### src/rtl/run_sequencer.sv
// run_sequencer: start/reset/run/done sequencer that frames one processor run.
// Ports: clk, rst (sync, active-low), start, halt_req -> core_rst, cycle[31:0],
//   running, done, timeout. Optional macro RUN_TIMEOUT_EN ends a run at MAX_CYCLES.
module run_sequencer #(
  parameter int unsigned RESET_CYCLES = 2,
  parameter logic [31:0] MAX_CYCLES   = 32'd500
) (
  input  logic        clk,
  input  logic        rst,
  input  logic        start,
  input  logic        halt_req,
  output logic        core_rst,
  output logic [31:0] cycle,
  output logic        running,
  output logic        done,
  output logic        timeout
);

  typedef enum logic [1:0] {
    S_IDLE,
    S_RESET,
    S_RUN,
    S_DONE
  } state_t;

  localparam logic [7:0] RC_LAST = 8'(RESET_CYCLES - 1);

  state_t      r_state;
  state_t      w_state_nx;
  logic        r_core_rst;
  logic        w_core_rst_nx;
  logic [31:0] r_cycle;
  logic [31:0] w_cycle_nx;
  logic        r_running;
  logic        w_running_nx;
  logic        r_done;
  logic        w_done_nx;
  logic        r_timeout;
  logic        w_timeout_nx;
  logic [7:0]  r_rcnt;
  logic [7:0]  w_rcnt_nx;
  logic [31:0] w_cycle_inc;

  // Count saturates instead of wrapping to 0.
  assign w_cycle_inc = (r_cycle == 32'hFFFF_FFFF) ? r_cycle
                                                  : r_cycle + 32'd1;

`ifndef RUN_TIMEOUT_EN
  logic w_unused_max;
  assign w_unused_max = ^MAX_CYCLES;
`endif

  always_comb begin
    w_state_nx    = r_state;
    w_core_rst_nx = r_core_rst;
    w_cycle_nx    = r_cycle;
    w_running_nx  = r_running;
    w_done_nx     = r_done;
    w_timeout_nx  = r_timeout;
    w_rcnt_nx     = r_rcnt;
    unique case (r_state)
      S_IDLE, S_DONE: begin
        w_core_rst_nx = 1'b1;
        w_running_nx  = 1'b0;
        if (start) begin
          w_state_nx   = S_RESET;
          w_cycle_nx   = 32'd0;
          w_done_nx    = 1'b0;
          w_timeout_nx = 1'b0;
          w_rcnt_nx    = 8'd0;
        end
      end
      S_RESET: begin
        w_core_rst_nx = 1'b1;
        w_running_nx  = 1'b0;
        w_rcnt_nx     = r_rcnt + 8'd1;
        // Leave on the last counted clock so core_rst spans
        // exactly RESET_CYCLES clocks.
        if (r_rcnt == RC_LAST) begin
          w_state_nx    = S_RUN;
          w_core_rst_nx = 1'b0;
          w_running_nx  = 1'b1;
        end
      end
      S_RUN: begin
        w_core_rst_nx = 1'b0;
        w_running_nx  = 1'b1;
        if (halt_req) begin
          // Halt wins over the limit; the count does not advance.
          w_state_nx    = S_DONE;
          w_core_rst_nx = 1'b1;
          w_running_nx  = 1'b0;
          w_done_nx     = 1'b1;
        end else begin
          w_cycle_nx = w_cycle_inc;
`ifdef RUN_TIMEOUT_EN
          if (w_cycle_inc == MAX_CYCLES) begin
            w_state_nx    = S_DONE;
            w_core_rst_nx = 1'b1;
            w_running_nx  = 1'b0;
            w_done_nx     = 1'b1;
            w_timeout_nx  = 1'b1;
          end
`endif
        end
      end
      default: begin
        w_state_nx    = S_IDLE;
        w_core_rst_nx = 1'b1;
        w_running_nx  = 1'b0;
      end
    endcase
  end

  always_ff @(posedge clk) begin
    if (!rst) begin
      r_state    <= S_IDLE;
      r_core_rst <= 1'b1;
      r_cycle    <= 32'd0;
      r_running  <= 1'b0;
      r_done     <= 1'b0;
      r_timeout  <= 1'b0;
      r_rcnt     <= 8'd0;
    end else begin
      r_state    <= w_state_nx;
      r_core_rst <= w_core_rst_nx;
      r_cycle    <= w_cycle_nx;
      r_running  <= w_running_nx;
      r_done     <= w_done_nx;
      r_timeout  <= w_timeout_nx;
      r_rcnt     <= w_rcnt_nx;
    end
  end

  assign core_rst = r_core_rst;
  assign cycle    = r_cycle;
  assign running  = r_running;
  assign done     = r_done;
  assign timeout  = r_timeout;

endmodule

### config.mk
export PLATFORM = asap7
export DESIGN_NAME = run_sequencer
export DESIGN_NICKNAME = d
export VERILOG_FILES = /design/src/rtl/run_sequencer.sv
export SDC_FILE = /design/constraint.sdc
export NUM_CORES = 1
export LEC_CHECK = 0
export ABC_AREA = 1
export BUFFER_PORTS_ARGS = -buffer_cell BUFx2_ASAP7_75t_R
export CAP_MARGIN = 20
export CORE_ASPECT_RATIO = 1.4
export CORE_UTILIZATION = 40
export CORNER = BC
export DETAILED_ROUTE_END_ITERATION = 6
export GPL_ROUTABILITY_DRIVEN = 1
export MAX_ROUTING_LAYER = M5
export PLACE_DENSITY = 0.56
export SETUP_SLACK_MARGIN = 10.0
export SYNTH_ARGS = -nofsm -noshare
export SYNTH_HDL_FRONTEND = slang
export SYNTH_SLANG_ARGS = --single-unit
### constraint.sdc
# times in ps, capacitances in fF
create_clock -name clk -period 410 [get_ports clk]
set_input_delay 61.5 -clock clk [delete_from_list [all_inputs] [get_ports clk]]
set_output_delay 61.5 -clock clk [all_outputs]
set_load 0.5 [all_outputs]
==> flow_summary.json, run 1 <==
{
  "slew_viol_final": 0,
  "power_frac_comb": 0.210,
  "core_um2": 113,
  "start_util": 0.412,
  "grt_pass1_wl_um": 1550,
  "cts.sinks": 45,
  "critPathLaunchType": "register",
  "dieArea_um2": 164,
  "ctsResizeCount": 0,
  "ir_worst_vdd_v": 0.00243,
  "seqPwrFrac": 0.456,
  "gp_congestion": 0.602,
  "routedWlPerCell_um": 1.84,
  "rows": 46,
  "whs_ps": 29.4,
  "arrival_ps": 323,
  "cts_buffers": 5,
  "yosysUniqueCellTypes": 27,
  "drtIter0Drc": 48,
  "synthTopCellsByArea": "DFFHQNx1 28%, NAND2x1 17%, NOR2x1 11%",
  "p_int_w": 0.000259,
  "slowest_stage": "NAND2x1",
  "powerDensity_nw_per_um2": 7330,
  "hpwl_um": 777,
  "drtPass1Iterations": 3,
  "slowest_delay_ps": 49,
  "syn-num-nets": 400,
  "syn2layout_area_growth_pct": 12.9,
  "final_cell_mix": "90 x NAND2x1, 59 x INVx1, 57 x NOR2x1",
  "cts_tree": "built",
  "cts_max_path_buffers": 2,
  "stdcell_count": 528,
  "fill_cells": 622,
  "ctsHoldBuffers": 0,
  "relSlewSlack": 0.649,
  "tightestPinTransition_ps": 112,
  "p_clk_frac": 0.333,
  "crit_path_end_kind": "register",
  "nets": 439,
  "outcome": "completed",
  "final_common_cell": "NAND2x1",
  "p_sw_w": 0.000126,
  "crit_required_ps": 442,
  "synth_area_um2": 46.4,
  "antenna_cells": 0,
  "p_leak_nw": 29.7,
  "fin_skew_ps": 4.20,
  "cts-root-buf": "BUFx4",
  "path_delay_family": "simple AND/OR/NAND/NOR gates",
  "drtAntennaViolNets": 0,
  "yosysSeqAreaShare": 0.283,
  "layout-drive-gt1-share": 0.186,
  "finalSetupViolations": 0,
  "crit_type": "register to register",
  "finalSetupTns_ps": 0,
  "dp_cells": 520,
  "vias": 3144,
  "maxCapViolCount": 0,
  "portBuffers": 38,
  "synth_top_area_cell": "DFFHQNx1",
  "yosysWarnings": 1,
  "die_x_um": 11.1,
  "wl_um": 972,
  "synth_cells": 396,
  "p_sw_frac": 0.327,
  "crit_fanout": 15,
  "finalCriticalPeriod_ps": 291,
  "die_h_um": 14.7,
  "fin_util": 0.465,
  "ctsHtreeMaxLevel": 2,
  "clk_latency_ps": 45,
  "rsz0062_at_grt": "false",
  "critPathBufInv": 2,
  "synth_top_area_share": 0.283,
  "grt_start_max_net_pins": 21,
  "fin_crit_sh": 0.711,
  "pin_count": 40,
  "grt_pass1_vias": 3174,
  "worstHoldPathType": "input port to register",
  "grt_usage": 0.0983,
  "post-route-drc-count": 0,
  "ys_ff_latch": 45,
  "gr-total-overflow": 0,
  "viasPerCell": 5.95,
  "fmax_mhz": 3430,
  "avgSynthCellArea_um2": 0.117,
  "path_cells": "INVx1 -> NAND2x1 -> AND3x1 -> AOI21x1 -> AOI21x1 -> BUFx3 -> NAND2x1 -> AOI22x1",
  "clk_pin_slew_ps": 25,
  "postCtsSetupBuffers": 0,
  "finalHoldViolations": 0
}
worst register-to-register path, stage delays in order, from the launching register on:
cell and delay [ps]:
DFFHQNx1 47, INVx1 17, NAND2x1 50, AND3x1 36, AOI21x1 12, AOI21x1 42
BUFx3 43, NAND2x1 18, AOI22x1 14
area by class of cell:
| type | count | area (um2) | area share |
|---|---|---|---|
| tap | 92 | 2.68 | 0.0512 |
| sequential | 45 | 13.1 | 0.250 |
| clock inverter | 2 | 0.175 | 0.00334 |
| timing repair buffer | 42 | 3.12 | 0.0595 |
| tie | 1 | 0.0437 | 0.000834 |
| inverter | 59 | 2.58 | 0.0492 |
| multi-input combinational | 281 | 29.8 | 0.568 |
| clock buffer | 6 | 0.948 | 0.0181 |
power by group through the flow:
| stage | sequential, W | combinational [W] | clock, W |
|---|---|---|---|
| floorplan | 0.000182 | 0.0000727 | 0 |
| global placement | 0.000182 | 0.0000811 | 0 |
| detailed placement | 0.000182 | 0.0000815 | 0 |
| CTS | 0.000175 | 0.0000817 | 0.000131 |
| global route | 0.000176 | 0.0000849 | 0.000134 |
| finish | 0.000175 | 0.0000809 | 0.000128 |
per-stage QoR:
step / instance area, um2 / power [W] / setup WS [ps]
final: 52.4 / 0.000384 / 119
after global routing: 52.4 / 0.000395 / 110
after CTS: 52.4 / 0.000388 / 119
after detailed placement: 51.3 / 0.000264 / 118
after global placement: 51.3 / 0.000263 / 123
after floorplan: 46.4 / 0.000255 / 184
flip-flops by register name, summed over array words and instances (netlist names):
register / cells
core_rst: 1
r_state: 2
running: 1
done: 1
cycle: 32
r_rcnt: 8
final timing paths:
path                           start                endpoint  slack (ps)  cells after the start
max          r_state[1]$_SDFFE_PN0P_   cycle[1]$_SDFFE_PN0P_         119                      8
min                         halt_req       done$_SDFFE_PN0P_          29                      2
max reg2reg  r_state[1]$_SDFFE_PN0P_   cycle[1]$_SDFFE_PN0P_         119                      8
min reg2reg   cycle[23]$_SDFFE_PN0P_  cycle[23]$_SDFFE_PN0P_          40                      1
routing by layer:
layer	track usage	wire [um]	vias to the layer above
M2	0.153	374	1688
M7	-	0	-
M6	-	0	0
M1	-	-	1328
M5	0.0220	29	0
M3	0.173	528	102
M4	0.0128	39	26
synthesized netlist by cell type (all sizes together):
library cell,number
NAND2,93
NOR2,62
INV,59
DFFHQN,45
AOI21,28
NAND3,17
XOR2,12
AO21,11
AND3,10
BUF,10
OAI21,10
NOR3,8
AOI22,6
OA21,5
AND4,4
OAI22,4
OA211,3
OR4,3
AND2,2
AO22,1
AO32,1
OR2,1
TIELO,1
logic make-up (layout without fill, tap and decap cells):
logic type	Yosys count	after routing	synth area share
AO/OA/AOI/OAI	69	69	0.171
flip-flops	45	45	0.283
buffers and inverters	69	109	0.0754
XOR/XNOR	12	12	0.0414
other	1	1	0.000942
AND/OR/NAND/NOR	200	200	0.428
(Power assumes the default switching activity.)
==> inputs of run 2 (changes only) <==
--- a/config.mk
+++ b/config.mk
@@ -5,7 +5,7 @@
 export SDC_FILE = /design/constraint.sdc
 export NUM_CORES = 1
 export LEC_CHECK = 0
-export ABC_AREA = 1
+export ABC_AREA = 0
 export BUFFER_PORTS_ARGS = -buffer_cell BUFx2_ASAP7_75t_R
 export CAP_MARGIN = 20
 export CORE_ASPECT_RATIO = 1.4
@@ -14,7 +14,7 @@
 export DETAILED_ROUTE_END_ITERATION = 6
 export GPL_ROUTABILITY_DRIVEN = 1
 export MAX_ROUTING_LAYER = M5
-export PLACE_DENSITY = 0.56
+export PLACE_DENSITY = 0.57
 export SETUP_SLACK_MARGIN = 10.0
 export SYNTH_ARGS = -nofsm -noshare
 export SYNTH_HDL_FRONTEND = slang
==> constraint.sdc (replaced) <==
# times in ps, capacitances in fF
create_clock -name clk -period 285 [get_ports clk]
set_input_delay 42.75 -clock clk [delete_from_list [all_inputs] [get_ports clk]]
set_output_delay 42.75 -clock clk [all_outputs]
set_load 0.5 [all_outputs]
==> run 2 against run 1 <==
Register-to-register slack worse by 90 ps. Clock skew fell by 1.1 ps. Via count is 8.7% lower. First-iteration DRC count up 17%. Global-route usage down 0.22 points. Critical path type unchanged.
==> flow_summary.json, run 2 <==
{
  "yosysUniqueCellTypes": 33,
  "stdcell_count": 442,
  "wl_um": 792,
  "yosysSeqAreaShare": 0.351,
  "synthTopCellsByArea": "DFFHQNx1 35%, AO21x1 6.6%, INVx1 6.0%",
  "cts-root-buf": "BUFx4",
  "p_clk_frac": 0.317,
  "syn-num-nets": 322,
  "crit_path_end_kind": "register",
  "p_leak_nw": 27.4,
  "synth_area_um2": 37.4,
  "ys_ff_latch": 45,
  "start_util": 0.407,
  "rows": 42,
  "reg2reg_to": "cycle[11]$_SDFFE_PN0P_",
  "fmax_mhz": 3910,
  "arrival_ps": 292,
  "synth_top_area_share": 0.351,
  "die_x_um": 10.2,
  "finalSetupViolations": 0,
  "powerDensity_nw_per_um2": 12700,
  "hpwl_um": 593,
  "synthArstFlopShare": 0,
  "synthFlopType": "DFFHQNx1",
  "syn2layout_area_growth_pct": 15.6,
  "finalCriticalPeriod_ps": 256,
  "power_frac_comb": 0.224,
  "p_sw_frac": 0.285,
  "seqPwrFrac": 0.459,
  "rrSetupSlack_ps": 29,
  "final_common_cell": "INVx1",
  "ir_worst_vdd_v": 0.00343,
  "r2r_cells": 7,
  "layout.area.seq_um2": 13.1,
  "cts_max_path_buffers": 2,
  "finalSetupTns_ps": 0,
  "min_to": "r_state[0]$_SDFFE_PN0P_",
  "grt_pass1_vias": 2706,
  "drtPass1Iterations": 2,
  "synth_top_area_cell": "DFFHQNx1",
  "portBuffers": 38,
  "reg2reg_from": "cycle[0]$_SDFFE_PN0P_",
  "p_int_w": 0.000393,
  "grt_pass1_wl_um": 1280,
  "tightestPinTransition_ps": 76.1,
  "postCtsSetupBuffers": 0,
  "synth_cells": 318,
  "holdPathStages": 3,
  "clk_latency_ps": 44,
  "crit_type": "register to register",
  "grt_usage": 0.0960,
  "grt_start_max_net_pins": 35,
  "relSlewSlack": 0.762,
  "dieArea_um2": 137,
  "fin_crit_sh": 0.899,
  "layout-drive-gt1-share": 0.335,
  "worstHoldStart": "halt_req",
  "ctsHtreeMaxLevel": 2,
  "crit_required_ps": 321,
  "outcome": "completed",
  "p_sw_w": 0.000156,
  "cts_buffers": 5,
  "nets": 361,
  "antenna_cells": 0,
  "drtIter0Drc": 56,
  "worstHoldPathType": "input port to register",
  "slew_viol_final": 0,
  "vias": 2872,
  "final_cell_mix": "51 x INVx1, 45 x DFFHQNx1, 39 x BUFx2",
  "dp_cells": 434,
  "ctsResizeCount": 0,
  "fill_cells": 527,
  "clk_pin_slew_ps": 19,
  "gp_congestion": 0.583,
  "drtAntennaViolNets": 0,
  "critPathLaunchType": "register",
  "largest_register_ffs": 32,
  "yosysWarnings": 1,
  "routedWlPerCell_um": 1.79,
  "avgSynthCellArea_um2": 0.118,
  "core_um2": 91.9,
  "fin_skew_ps": 3.06,
  "die_h_um": 13.4,
  "maxCapViolCount": 0,
  "gr-total-overflow": 0,
  "viasPerCell": 6.50,
  "multi_input_comb_area_um2": 20.5,
  "pin_count": 40,
  "crit_fanout": 18,
  "post-route-drc-count": 0,
  "cts_tree": "built",
  "synth.most_common_cell": "INVx1",
  "cts.sinks": 45,
  "yosys-top-cells-count": "51 x INVx1, 45 x DFFHQNx1, 28 x AO21x1",
  "ctsHoldBuffers": 0,
  "finalHoldViolations": 0,
  "rsz0062_at_grt": "false"
}
[run 2: changes by cell type after synthesis, sizes merged, moves of 10 or more]
| cell | previous run | this run |
|---|---|---|
| XOR2 | 12 | 1 |
| AND2 | 2 | 18 |
| OR4 | 3 | 13 |
| OR3 | 0 | 21 |
| NAND2 | 93 | 10 |
| NAND3 | 17 | 0 |
| AOI21 | 28 | 7 |
| NOR2 | 62 | 9 |
| OA21 | 5 | 21 |
| AO21 | 11 | 29 |
[run 2: power by group through the flow]
stage / clock [W] / combinational [W] / sequential [W]
after CTS: 0.000176 / 0.000124 / 0.000252
after global placement: 0 / 0.000123 / 0.000262
after global routing: 0.000184 / 0.000129 / 0.000252
after detailed placement: 0 / 0.000123 / 0.000262
final: 0.000174 / 0.000123 / 0.000252
after floorplan: 0 / 0.000116 / 0.000258
[run 2: worst max-delay path, stage by stage, from the launching register on]
cell      delay [ps]
DFFHQNx1          51
OR3x1             30
OR4x1             38
OR4x2             43
NAND2x2           24
BUFx6f            24
AO21x1            16
AND3x2            21
[run 2: layout make-up]
class                           count  area share
Multi-Input combinational cell    204       0.475
Sequential cell                    45       0.304
Timing Repair Buffer               49      0.0878
Tap cell                           84      0.0567
Inverter                           51      0.0517
Clock buffer                        8      0.0243
Tie cell                            1     0.00101
[run 2: cell families (layout without fill, tap and decap cells)]
logic type	Yosys count	after routing	synth area share
simple gates	116	116	0.295
compound gates	86	86	0.245
buf+inv	68	108	0.0991
flops	45	45	0.351
xor+xnor	2	2	0.00858
other cells	1	1	0.00117
[run 2: worst max path at each step]
stage,startpoint,to,slack [ps],depth (start not counted)
after floorplan,cycle[13]$_SDFFE_PN0P_,cycle[11]$_SDFFE_PN0P_,43,7
after detailed placement,cycle[0]$_SDFFE_PN0P_,cycle[16]$_SDFFE_PN0P_,28,7
after global placement,cycle[0]$_SDFFE_PN0P_,cycle[11]$_SDFFE_PN0P_,31,7
after global routing,cycle[0]$_SDFFE_PN0P_,cycle[25]$_SDFFE_PN0P_,21,7
final,cycle[0]$_SDFFE_PN0P_,cycle[11]$_SDFFE_PN0P_,29,7
after CTS,cycle[0]$_SDFFE_PN0P_,cycle[16]$_SDFFE_PN0P_,31,7
[run 2: layer usage]
layer	vias up	GRT usage	routed length, um
M1	1181	-	-
M2	1530	0.155	307
M3	129	0.157	416
M4	32	0.0195	41
M5	0	0.0248	27
M6	0	-	0
M7	-	-	0
[run 2: stage by stage]
step / total power [W] / cell area (um2) / setup slack [ps] / utilization / hold WS (ps)
6_report: 0.000549 / 43.2 / 28.9 / 0.470 / 22.6
4_1_cts: 0.000552 / 43.2 / 30.8 / 0.470 / 21.6
2_1_floorplan: 0.000374 / 37.4 / 43.3 / - / 37.6
5_1_grt: 0.000565 / 43.2 / 20.9 / 0.470 / 21.7
3_5_place_dp: 0.000385 / 42.1 / 27.8 / 0.459 / 39.7
3_3_place_gp: 0.000385 / 42.1 / 30.8 / 0.459 / 38.9
